$ cat config.mk
export PLATFORM = ihp-sg13g2
export DESIGN_NAME = instruction_fetch_buffer_flat
export DESIGN_NICKNAME = d
export VERILOG_FILES = /design/src/rtl/instruction_fetch_buffer_pkg.sv /design/src/rtl/instruction_fetch_buffer_if.sv /design/src/rtl/instruction_fetch_buffer_fetch_queue.sv /design/src/rtl/instruction_fetch_buffer.sv /design/src/flat_wrapper.sv
export SDC_FILE = /design/constraint.sdc
export NUM_CORES = 1
export LEC_CHECK = 0
export BUFFER_PORTS_ARGS = -buffer_cell sg13g2_buf_2
export CAP_MARGIN = 30
export CORE_ASPECT_RATIO = 0.8
export CORE_UTILIZATION = 40
export CTS_CLUSTER_SIZE = 5
export DETAILED_ROUTE_END_ITERATION = 16
export REMOVE_ABC_BUFFERS = 1
export SLEW_MARGIN = 15
export SYNTH_ARGS = -nofsm -noshare
export SYNTH_HDL_FRONTEND = slang
export SYNTH_HIERARCHICAL = 1
export SYNTH_SLANG_ARGS = --single-unit
$ cat constraint.sdc
create_clock -name CLOCK -period 2.95 [get_ports CLOCK]
set_clock_uncertainty 0.05 [all_clocks]
set_input_delay 0.1475 -clock CLOCK [delete_from_list [all_inputs] [get_ports CLOCK]]
set_output_delay 0.1475 -clock CLOCK [all_outputs]
set_load 0.05 [all_outputs]
$ cat src/rtl/instruction_fetch_buffer_pkg.sv
// Shared types and defaults for the prefetching instruction fetch buffer.
package armleg_fetch_pkg;

  typedef enum logic {
    FETCH,
    DISCARD
  } fetch_state_e;

  localparam int unsigned DEF_ADDR_W  = 64;
  localparam int unsigned DEF_INSTR_W = 32;
  localparam logic [63:0] DEF_RESET_PC = 64'h0;
  localparam int unsigned PC_INCR     = 4;

endpackage

$ cat src/rtl/instruction_fetch_buffer_if.sv
// Fetch-unit bus: instruction memory req/ack, branch redirect, IF/ID valid/ready.
interface instruction_fetch_buffer_if
  import armleg_fetch_pkg::*;
#(
  parameter int unsigned ADDR_W  = DEF_ADDR_W,
  parameter int unsigned INSTR_W = DEF_INSTR_W
);
  logic               imem_req;
  logic [ADDR_W-1:0]  imem_addr;
  logic               imem_ack;
  logic [INSTR_W-1:0] imem_rdata;
  logic               redirect_valid;
  logic [ADDR_W-1:0]  redirect_pc;
  logic               fetch_ready;
  logic               fetch_valid;
  logic [ADDR_W-1:0]  fetch_pc;
  logic [INSTR_W-1:0] fetch_instr;

  modport master (
    output imem_req, imem_addr, fetch_valid, fetch_pc, fetch_instr,
    input  imem_ack, imem_rdata, redirect_valid, redirect_pc, fetch_ready
  );

  modport slave (
    input  imem_req, imem_addr, fetch_valid, fetch_pc, fetch_instr,
    output imem_ack, imem_rdata, redirect_valid, redirect_pc, fetch_ready
  );
endinterface

$ cat src/rtl/instruction_fetch_buffer_fetch_queue.sv
// Circular FIFO of {pc, instr} with flush and a registered head that holds when empty.
module fetch_queue
  import armleg_fetch_pkg::*;
#(
  parameter int unsigned DEPTH   = 4,
  parameter int unsigned ADDR_W  = DEF_ADDR_W,
  parameter int unsigned INSTR_W = DEF_INSTR_W
) (
  input  logic                     clk,
  input  logic                     rst,
  input  logic                     push,
  input  logic [ADDR_W-1:0]        push_pc,
  input  logic [INSTR_W-1:0]       push_instr,
  input  logic                     pop,
  input  logic                     flush,
  output logic [$clog2(DEPTH):0]   count,
  output logic [$clog2(DEPTH):0]   next_count,
  output logic                     head_valid,
  output logic [ADDR_W-1:0]        head_pc,
  output logic [INSTR_W-1:0]       head_instr
);
  localparam int unsigned PW = $clog2(DEPTH);

  typedef struct packed {
    logic [ADDR_W-1:0]  pc;
    logic [INSTR_W-1:0] instr;
  } entry_t;

  entry_t          mem [DEPTH];
  entry_t          head_q, head_n, push_e;
  logic [PW-1:0]   rd_q, wr_q, rd_n, wr_n;
  logic [PW:0]     cnt_q, cnt_n;

  assign push_e.pc    = push_pc;
  assign push_e.instr = push_instr;

  // Head is a register: it loads the entry that will be at the front after
  // this edge (bypassing the push when the queue drains to it) and holds otherwise.
  always_comb begin
    rd_n   = rd_q;
    wr_n   = wr_q;
    cnt_n  = cnt_q;
    head_n = head_q;
    if (flush) begin
      rd_n  = '0;
      wr_n  = '0;
      cnt_n = '0;
    end else begin
      if (push) wr_n = wr_q + PW'(1);
      if (pop)  rd_n = rd_q + PW'(1);
      cnt_n = cnt_q + (PW+1)'(push) - (PW+1)'(pop);
      if (push && cnt_q == (PW+1)'(pop)) head_n = push_e;
      else if (pop && cnt_n != '0)       head_n = mem[rd_n];
    end
  end

  always_ff @(posedge clk or posedge rst) begin
    if (rst) begin
      rd_q   <= '0;
      wr_q   <= '0;
      cnt_q  <= '0;
      head_q <= '0;
    end else begin
      rd_q   <= rd_n;
      wr_q   <= wr_n;
      cnt_q  <= cnt_n;
      head_q <= head_n;
    end
  end

  always_ff @(posedge clk) begin
    if (push && !flush) mem[wr_q] <= push_e;
  end

  assign count      = cnt_q;
  assign next_count = cnt_n;
  assign head_valid = (cnt_q != '0);
  assign head_pc    = head_q.pc;
  assign head_instr = head_q.instr;

endmodule

$ cat src/rtl/instruction_fetch_buffer.sv
// Prefetching fetch unit: sequential imem requests, {pc,instr} queue, redirect flush.
// Optional FETCH_PERF_CNT_EN adds saturating stall/redirect/discard counters.
module instruction_fetch_buffer
  import armleg_fetch_pkg::*;
#(
  parameter int unsigned       DEPTH    = 4,
  parameter int unsigned       ADDR_W   = DEF_ADDR_W,
  parameter int unsigned       INSTR_W  = DEF_INSTR_W,
  parameter logic [ADDR_W-1:0] RESET_PC = ADDR_W'(DEF_RESET_PC)
) (
  input  logic CLOCK,
  input  logic RESET,
  instruction_fetch_buffer_if.master bus
`ifdef FETCH_PERF_CNT_EN
  ,
  output logic [31:0] perf_stall_cycles,
  output logic [31:0] perf_redirects,
  output logic [31:0] perf_discards
`endif
);
  localparam int unsigned CW = $clog2(DEPTH) + 1;

  fetch_state_e       state_q, state_n;
  logic               req_q, req_n;
  logic [ADDR_W-1:0]  addr_q, addr_n, npc_q, npc_n;
  logic               done, push, pop, flush;
  logic [CW-1:0]      count, next_count;

  assign done  = req_q & bus.imem_ack;
  assign flush = bus.redirect_valid;
  assign push  = done & (state_q == FETCH) & ~bus.redirect_valid;
  assign pop   = (count != '0) & bus.fetch_ready & ~bus.redirect_valid;

  fetch_queue #(
    .DEPTH   (DEPTH),
    .ADDR_W  (ADDR_W),
    .INSTR_W (INSTR_W)
  ) u_queue (
    .clk        (CLOCK),
    .rst        (RESET),
    .push       (push),
    .push_pc    (addr_q),
    .push_instr (bus.imem_rdata),
    .pop        (pop),
    .flush      (flush),
    .count      (count),
    .next_count (next_count),
    .head_valid (bus.fetch_valid),
    .head_pc    (bus.fetch_pc),
    .head_instr (bus.fetch_instr)
  );

  always_ff @(posedge CLOCK or posedge RESET) begin
    if (RESET) begin
      state_q <= FETCH;
      req_q   <= 1'b0;
      addr_q  <= RESET_PC;
      npc_q   <= RESET_PC;
    end else begin
      state_q <= state_n;
      req_q   <= req_n;
      addr_q  <= addr_n;
      npc_q   <= npc_n;
    end
  end

  // Issuing only when next_count < DEPTH reserves a slot for the outstanding request.
  always_comb begin
    state_n = state_q;
    req_n   = req_q;
    addr_n  = addr_q;
    npc_n   = npc_q;
    unique case (state_q)
      FETCH: begin
        if (bus.redirect_valid) begin
          npc_n = bus.redirect_pc;
          if (req_q && !bus.imem_ack) begin
            state_n = DISCARD;
          end else begin
            req_n  = 1'b1;
            addr_n = bus.redirect_pc;
          end
        end else begin
          if (done) npc_n = npc_q + ADDR_W'(PC_INCR);
          if (!req_q || bus.imem_ack) begin
            req_n  = (next_count < CW'(DEPTH));
            addr_n = npc_n;
          end
        end
      end
      DISCARD: begin
        // A redirect here only retargets npc; the ack still ends the discard.
        if (bus.redirect_valid) npc_n = bus.redirect_pc;
        if (bus.imem_ack) begin
          state_n = FETCH;
          req_n   = 1'b1;
          addr_n  = npc_n;
        end
      end
      default: state_n = FETCH;
    endcase
  end

  assign bus.imem_req  = req_q;
  assign bus.imem_addr = addr_q;

`ifdef FETCH_PERF_CNT_EN
  logic stall, drop;
  assign stall = bus.fetch_valid & ~bus.fetch_ready;
  assign drop  = done & ((state_q == DISCARD) | bus.redirect_valid);

  always_ff @(posedge CLOCK or posedge RESET) begin
    if (RESET) begin
      perf_stall_cycles <= '0;
      perf_redirects    <= '0;
      perf_discards     <= '0;
    end else begin
      if (stall && perf_stall_cycles != '1)            perf_stall_cycles <= perf_stall_cycles + 32'd1;
      if (bus.redirect_valid && perf_redirects != '1) perf_redirects    <= perf_redirects + 32'd1;
      if (drop && perf_discards != '1)                 perf_discards     <= perf_discards + 32'd1;
    end
  end
`endif

endmodule

$ cat src/flat_wrapper.sv
// flat-port wrapper written by rule: the top's interface ports become plain ports
module instruction_fetch_buffer_flat import armleg_fetch_pkg::*;
#(
  parameter int unsigned       DEPTH    = 4,
  parameter int unsigned       ADDR_W   = DEF_ADDR_W,
  parameter int unsigned       INSTR_W  = DEF_INSTR_W,
  parameter logic [ADDR_W-1:0] RESET_PC = ADDR_W'(DEF_RESET_PC)
)
  (CLOCK, RESET, bus_imem_req, bus_imem_addr, bus_fetch_valid, bus_fetch_pc, bus_fetch_instr, bus_imem_ack, bus_imem_rdata, bus_redirect_valid, bus_redirect_pc, bus_fetch_ready);
  instruction_fetch_buffer_if #(.ADDR_W(ADDR_W), .INSTR_W(INSTR_W)) bus_i ();
  input  logic CLOCK;
  input  logic RESET;
  output wire logic [$bits(bus_i.imem_req)-1:0] bus_imem_req;
  output wire logic [$bits(bus_i.imem_addr)-1:0] bus_imem_addr;
  output wire logic [$bits(bus_i.fetch_valid)-1:0] bus_fetch_valid;
  output wire logic [$bits(bus_i.fetch_pc)-1:0] bus_fetch_pc;
  output wire logic [$bits(bus_i.fetch_instr)-1:0] bus_fetch_instr;
  input wire logic [$bits(bus_i.imem_ack)-1:0] bus_imem_ack;
  input wire logic [$bits(bus_i.imem_rdata)-1:0] bus_imem_rdata;
  input wire logic [$bits(bus_i.redirect_valid)-1:0] bus_redirect_valid;
  input wire logic [$bits(bus_i.redirect_pc)-1:0] bus_redirect_pc;
  input wire logic [$bits(bus_i.fetch_ready)-1:0] bus_fetch_ready;
  assign bus_imem_req = bus_i.imem_req;
  assign bus_imem_addr = bus_i.imem_addr;
  assign bus_fetch_valid = bus_i.fetch_valid;
  assign bus_fetch_pc = bus_i.fetch_pc;
  assign bus_fetch_instr = bus_i.fetch_instr;
  assign bus_i.imem_ack = bus_imem_ack;
  assign bus_i.imem_rdata = bus_imem_rdata;
  assign bus_i.redirect_valid = bus_redirect_valid;
  assign bus_i.redirect_pc = bus_redirect_pc;
  assign bus_i.fetch_ready = bus_fetch_ready;
  instruction_fetch_buffer #(.DEPTH(DEPTH), .ADDR_W(ADDR_W), .INSTR_W(INSTR_W), .RESET_PC(RESET_PC)) u_core (.CLOCK(CLOCK), .RESET(RESET), .bus(bus_i));
endmodule
==> results of run 1 <==
where the power goes:
| group | total [mW] | internal (mW) | switching (mW) |
|---|---|---|---|
| clock network | 12.0 | 8.73 | 3.31 |
| registers | 14.4 | 13.6 | 0.816 |
| logic | 4.98 | 2.24 | 2.74 |
kinds of logic after synthesis:
kind of cell / after synthesis
AOI/OAI and AO/OA: 219
DFF: 617
other: 1
xor gates and xnor gates: 69
buffers and inverters: 324
and+or+nand+nor: 623
muxes: 827
cell usage in the layout (no fill, tap or decap), types with 25 or more instances in the layout:
cell type	instances
a21o_1	117
a21oi_1	45
buf_1	264
buf_16	177
buf_2	292
dfrbpq_1	617
dlygate4sd3_1	96
inv_1	38
mux2_1	827
nand2_1	63
nand3_1	34
nand4_1	25
nor2_1	321
nor4_1	100
o21ai_1	48
tiehi	384
xnor2_1	37
xor2_1	32
routing by layer:
metal,track usage,vias to the layer above,wire (um)
Metal1,-,11400,-
Metal2,0.187,9759,57000
Metal3,0.155,197,57800
Metal4,0.000669,0,1340
Metal5,0,-,0
worst register-to-register path, stage by stage (launching register included):
cell	delay [ns]
dfrbpq_1	0.21
nand4_1	0.35
nor4_2	0.43
buf_1	0.22
nand3_1	0.38
nor4_1	0.31
xor2_1	0.19
a21o_1	0.13
repair_timing:
| item | in CTS | in global routing |
|---|---|---|
| hold endpoints to repair | 266 | 0 |
| gates resized for setup | 0 | 0 |
| setup endpoints to repair | 0 | 0 |
| hold buffers | 96 | 0 |
flip-flops by register name (all words and copies together), names as in the netlist:
register,cells
u_core/u_queue/head_instr,32
u_core/u_queue/head_pc,64
u_core/u_queue/wr_q,2
u_core/u_queue/count,3
u_core/npc_q,64
u_core/bus.imem_req,1
u_core/bus.imem_addr,64
u_core/u_queue/mem,384
u_core/state_q,1
u_core/u_queue/rd_q,2
worst max path at each step:
stage,start,endpoint
finish,u_core/npc_q[8],u_core/bus.imem_addr[51]
global route,u_core/npc_q[7],u_core/bus.imem_addr[51]
CTS,u_core/npc_q[8],u_core/bus.imem_addr[51]
detailed placement,u_core/npc_q[8],u_core/bus.imem_addr[51]
global placement,u_core/npc_q[8],u_core/bus.imem_addr[51]
floorplan,u_core/state_q,u_core/u_queue/mem[2][0]
layout make-up:
class | instances | area [um^2] | area share
Tie cell | 384 | 2790 | 0.0389
Multi-Input combinational cell | 1738 | 24000 | 0.335
Inverter | 38 | 207 | 0.00289
Sequential cell | 617 | 30200 | 0.422
Timing Repair Buffer | 666 | 6380 | 0.0891
Clock buffer | 178 | 8050 | 0.112
==> flow_summary_export.csv, run 1 <==
group,metric,value,unit
finish,n_fill_cell,7711,
hold_path,hold_class,"input pin to flop",
drt,drtIter0Drc,744,
clock_tree,clock_sinks,617,
placed_design,dp_cells,3347,
worst_setup_path,reg2reg_depth,7,
placed_design,hpwl,87.8,mm
synthesis,synth_seq_area_share,0.520,
clock_tree,clk_path_buf_depth,4,
synthesis,avgSynthCellArea,21.7,um^2
worst_setup_path,cp.arrival,2.61,ns
sta,setup_viol,0,
worst_setup_path,end_kind,"flop",
floorplan,die_w,461,um
sta,relSlewSlack,0.767,
synthesis,synth-main-ff-cell,"dfrbpq_1",
worst_setup_path,critPathSlowestCell,"nor4_2",
pwr,ir_worst_vdd,0.00665,V
finish,utilization,0.500,
clock_tree,cts.htree.levels,5,
pwr,leakagePower,5050,nW
grt,overflow,0,
drt,drc,0,
synthesis,synth_xor_area_frac,0.0172,
clock_tree,clk_latency,0.39,ns
sta,setup_ws,0.562,ns
worst_setup_path,r2r-start,"u_core/npc_q[8]",
finish,nets,3719,
clock_tree,path_clk_slew,0.02,ns
grt,antenna_found_initial,1,
sta,tns,0,ns
finish,fin_area,71600,um^2
run,drv_cap,0,
grt,grt_pass1_vias,23000,
synthesis,synthCells,2680,
grt,grt_pass1_wl,173,mm
clock_tree,cts_tree,"built",
hold_path,hold_end,"u_core/npc_q[58]",
sta,final_hold_viol_count,0,
floorplan,fp.dieH,376,um
floorplan,nWellTaps,0,
synthesis,synth_mux_area_frac,0.258,
drt,routed_via_density,5.89,
placed_design,gp_congestion,0.501,
synthesis,synth_comb_area_leader,"multiplexers",
finish,layout-drive-gt1-share,0.139,
hold_path,hold_path_startpoint,"bus_redirect_pc[58]",
pwr,cellPowerDensity,439,nW/um^2
clock_tree,cts_made_buffers,173,
hold_path,hold_depth,4,
status,violations,"fanout limit",
placed_design,io_buffers,262,
worst_setup_path,regToRegEndpoint,"u_core/bus.imem_addr[51]",
synthesis,synth_top_area_frac,0.520,
sta,worst_pin_slew,0.583,ns
finish,n_antenna_cell,0,
drt,firstDrtPassIters,4,
worst_setup_path,cp_num_cells,7,
grt,grt_max_degree,17,
worst_setup_path,worstPathRequired,3.17,ns
sta,max_freq,0.419,GHz
synthesis,synth.distinct_cells,34,
floorplan,start_util,0.406,
worst_setup_path,critical_path.top_delay_family,"simple AND/OR/NAND/NOR gates",
sta,rsz0062_at_grt,"no",
synthesis,yosysWarnings,5,
floorplan,row_count,89,
sta,min_period,2.39,ns
drt,wl,116,mm
synthesis,synthTopCellsByArea,"dfrbpq_1, mux2_1, nor2_1",
placed_design,pre_cts_ws,0.577,ns
worst_setup_path,crit_chain,"nand4_1, nor4_2, buf_1, nand3_1, nor4_1, xor2_1, a21o_1",
sta,finalCritPeriodShare,0.809,
sta,whs,0.0970,ns
finish,final_cells,3621,
synthesis,postSynthRegisterBits,617,
worst_setup_path,critPathKind,"flop to flop",
worst_setup_path,start_kind,"flop",
drt,wl_per_cell,32.1,um
floorplan,coreArea,143000,um^2
worst_setup_path,path_buf_inv,1,
worst_setup_path,max_stage_delay,0.43,ns
placed_design,place_area,62000,um^2
worst_setup_path,r2r_setup_slack,0.56,ns
clock_tree,root_buffer,"buf_16",
finish,area_delta_synth_final,23.2,%
sta,slew_violations,0,
drt,ant_nets,0,
pwr,p_total,31.4,mW
sta,drv_fanout,1,
floorplan,die_area,173000,um^2
synthesis,post-synth-top-count-cell,"mux2_1",
synthesis,synth-compound-area-share,0.0421,
synthesis,syn_area,58100,um^2
drt,vias,21300,
floorplan,io_pins,263,
status,status,"complete, but fails checks",
worst_setup_path,cp_max_fo,7,
synthesis,yosys-top-cells-count,"mux2_1, dfrbpq_1, nor2_1",
synthesis,synth_simple_gate_area_frac,0.0946,
grt,grt.total_usage,0.0852,
clock_tree,cts_setup_buffers,0,
synthesis,synth_top_area_cell,"dfrbpq_1",
Power figures use the tool's default switching activity.
==> run 2, diff against run 1 <==
==> constraint.sdc (replaced) <==
create_clock -name CLOCK -period 2.4 [get_ports CLOCK]
set_clock_uncertainty 0.05 [all_clocks]
set_input_delay 0.12 -clock CLOCK [delete_from_list [all_inputs] [get_ports CLOCK]]
set_output_delay 0.12 -clock CLOCK [all_outputs]
set_load 0.05 [all_outputs]
==> flow_summary_export.csv, run 2 (synthesized netlist as in run 1, its figures left out) <==
group,metric,value,unit
sta,slew_violations,0,
pwr,cellPowerDensity,537,nW/um^2
drt,vias,21500,
grt,grt_pass1_vias,23400,
clock_tree,ctsResizeCount,0,
drt,wl_per_cell,31.8,um
pwr,p_total,38.7,mW
finish,layout_commonest_cell,"mux2_1",
sta,min_period,2.13,ns
clock_tree,holdBufCountCts,95,
floorplan,die_area,173000,um^2
drt,firstDrtPassIters,5,
sta,whs,0.0463,ns
clock_tree,clk_path_buf_depth,4,
floorplan,fp.dieH,376,um
placed_design,hpwl,87.7,mm
finish,largest_register_ffs,384,
drt,ant_nets,0,
worst_setup_path,cp.arrival,2.35,ns
drt,top_layer,"Metal4",
grt,grt_max_degree,17,
floorplan,die_w,461,um
grt,overflow,0,
drt,routed-wl-metal3,57.1,mm
finish,fin_area,72000,um^2
finish,area_delta_synth_final,23.9,%
pwr,ir_worst_vdd,0.0156,V
clock_tree,cts_setup_buffers,0,
floorplan,nWellTaps,0,
clock_tree,cts_tree,"built",
sta,finalCritPeriodShare,0.887,
sta,setup_viol,0,
run,drv_cap,0,
finish,layout-drive-gt1-share,0.147,
clock_tree,path_clk_slew,0.02,ns
floorplan,coreArea,143000,um^2
grt,grt_pass1_wl,174,mm
floorplan,io_pins,263,
worst_setup_path,start_kind,"flop",
floorplan,start_util,0.406,
clock_tree,root_buffer,"buf_16",
placed_design,dp_cells,3371,
sta,drv_fanout,1,
drt,drc,0,
floorplan,row_count,89,
pwr,leakagePower,5030,nW
grt,grt.total_usage,0.0856,
placed_design,place_area,62400,um^2
finish,max_flop_register,"u_core/u_queue/mem",
sta,rsz0062_at_grt,"no",
finish,nets,3742,
finish,final_cells,3644,
drt,metal4WireLength,1.77,mm
status,status,"complete, but fails checks",
drt,wl,116,mm
worst_setup_path,end_kind,"flop",
placed_design,gp_congestion,0.501,
sta,final_hold_viol_count,0,
finish,n_antenna_cell,0,
clock_tree,cts.htree.levels,5,
worst_setup_path,cp_max_fo,8,
drt,drtIter0Drc,1038,
clock_tree,cts_made_buffers,173,
clock_tree,clk_latency,0.39,ns
clock_tree,clock_sinks,617,
worst_setup_path,worstPathRequired,2.62,ns
placed_design,io_buffers,262,
sta,max_freq,0.470,GHz
grt,antenna_found_initial,1,
status,violations,"fanout limit",
worst_setup_path,critPathKind,"flop to flop",
drt,wl_metal2,57.1,mm
finish,final_cell_mix,"mux2_1, dfrbpq_1, tiehi",
sta,relSlewSlack,0.802,
hold_path,hold_class,"input pin to flop",
drt,routed_via_density,5.89,
finish,n_fill_cell,7734,
sta,worst_pin_slew,0.496,ns
run 2: cell count changes in the layout (fill, tap and decap cells not counted), sizes merged:
cell,before,now
buf,748,772
dlygate4sd3,96,95
run 2: critical path, cell delays in order, from the launching register on:
cell,delay [ns]
dfrbpq_1,0.23
nor3_1,0.07
nor3_1,0.29
xnor2_1,0.19
and3_1,0.40
buf_2,0.21
buf_1,0.20
nor4_1,0.13
a21o_1,0.12
mux2_1,0.11
run 2: final timing paths:
check                                            from                          to  slack, ns  cells past startpoint
hold reg to reg            u_core/u_queue/head_pc[34]  u_core/u_queue/head_pc[34]       0.26                      1
max in group asynchronous                       RESET  u_core/u_queue/head_pc[51]       1.42                      4
setup / recovery              u_core/u_queue/count[1]  u_core/u_queue/head_pc[45]       0.27                      9
hold / removal                    bus_redirect_pc[58]            u_core/npc_q[58]       0.05                      4
setup reg to reg              u_core/u_queue/count[1]  u_core/u_queue/head_pc[45]       0.27                      9
min in group asynchronous                       RESET            u_core/npc_q[32]       0.25                      3
run 2: area by class of cell:
class	instances	area [um^2]	share of cell area
Sequential cell	617	30200	0.420
Multi-Input combinational cell	1738	24000	0.333
Clock buffer	178	8050	0.112
Timing Repair Buffer	689	6780	0.0942
Tie cell	384	2790	0.0387
Inverter	38	207	0.00287
run 2: layer usage:
| layer | GRT usage | up-vias |
|---|---|---|
| Metal5 | 0 | - |
| Metal4 | 0.000646 | 0 |
| Metal3 | 0.155 | 242 |
| Metal2 | 0.190 | 9800 |
| Metal1 | - | 11400 |
run 2: report_power, final:
part           total [mW]  internal (mW)  switching, mW
clock network        14.8           10.7           4.05
logic                6.19           2.81           3.38
registers            17.7           16.7           1.01
total                38.7           30.2           8.43
run 2: metrics by stage:
stage	setup WS, ns	setup TNS [ns]	utilization
3_3_place_gp	0.191	0	0.436
6_report	0.270	0	0.503
4_1_cts	0.244	0	0.503
5_1_grt	0.0898	0	0.503
2_1_floorplan	-3.55	-1142.71	-
3_5_place_dp	0.206	0	0.436
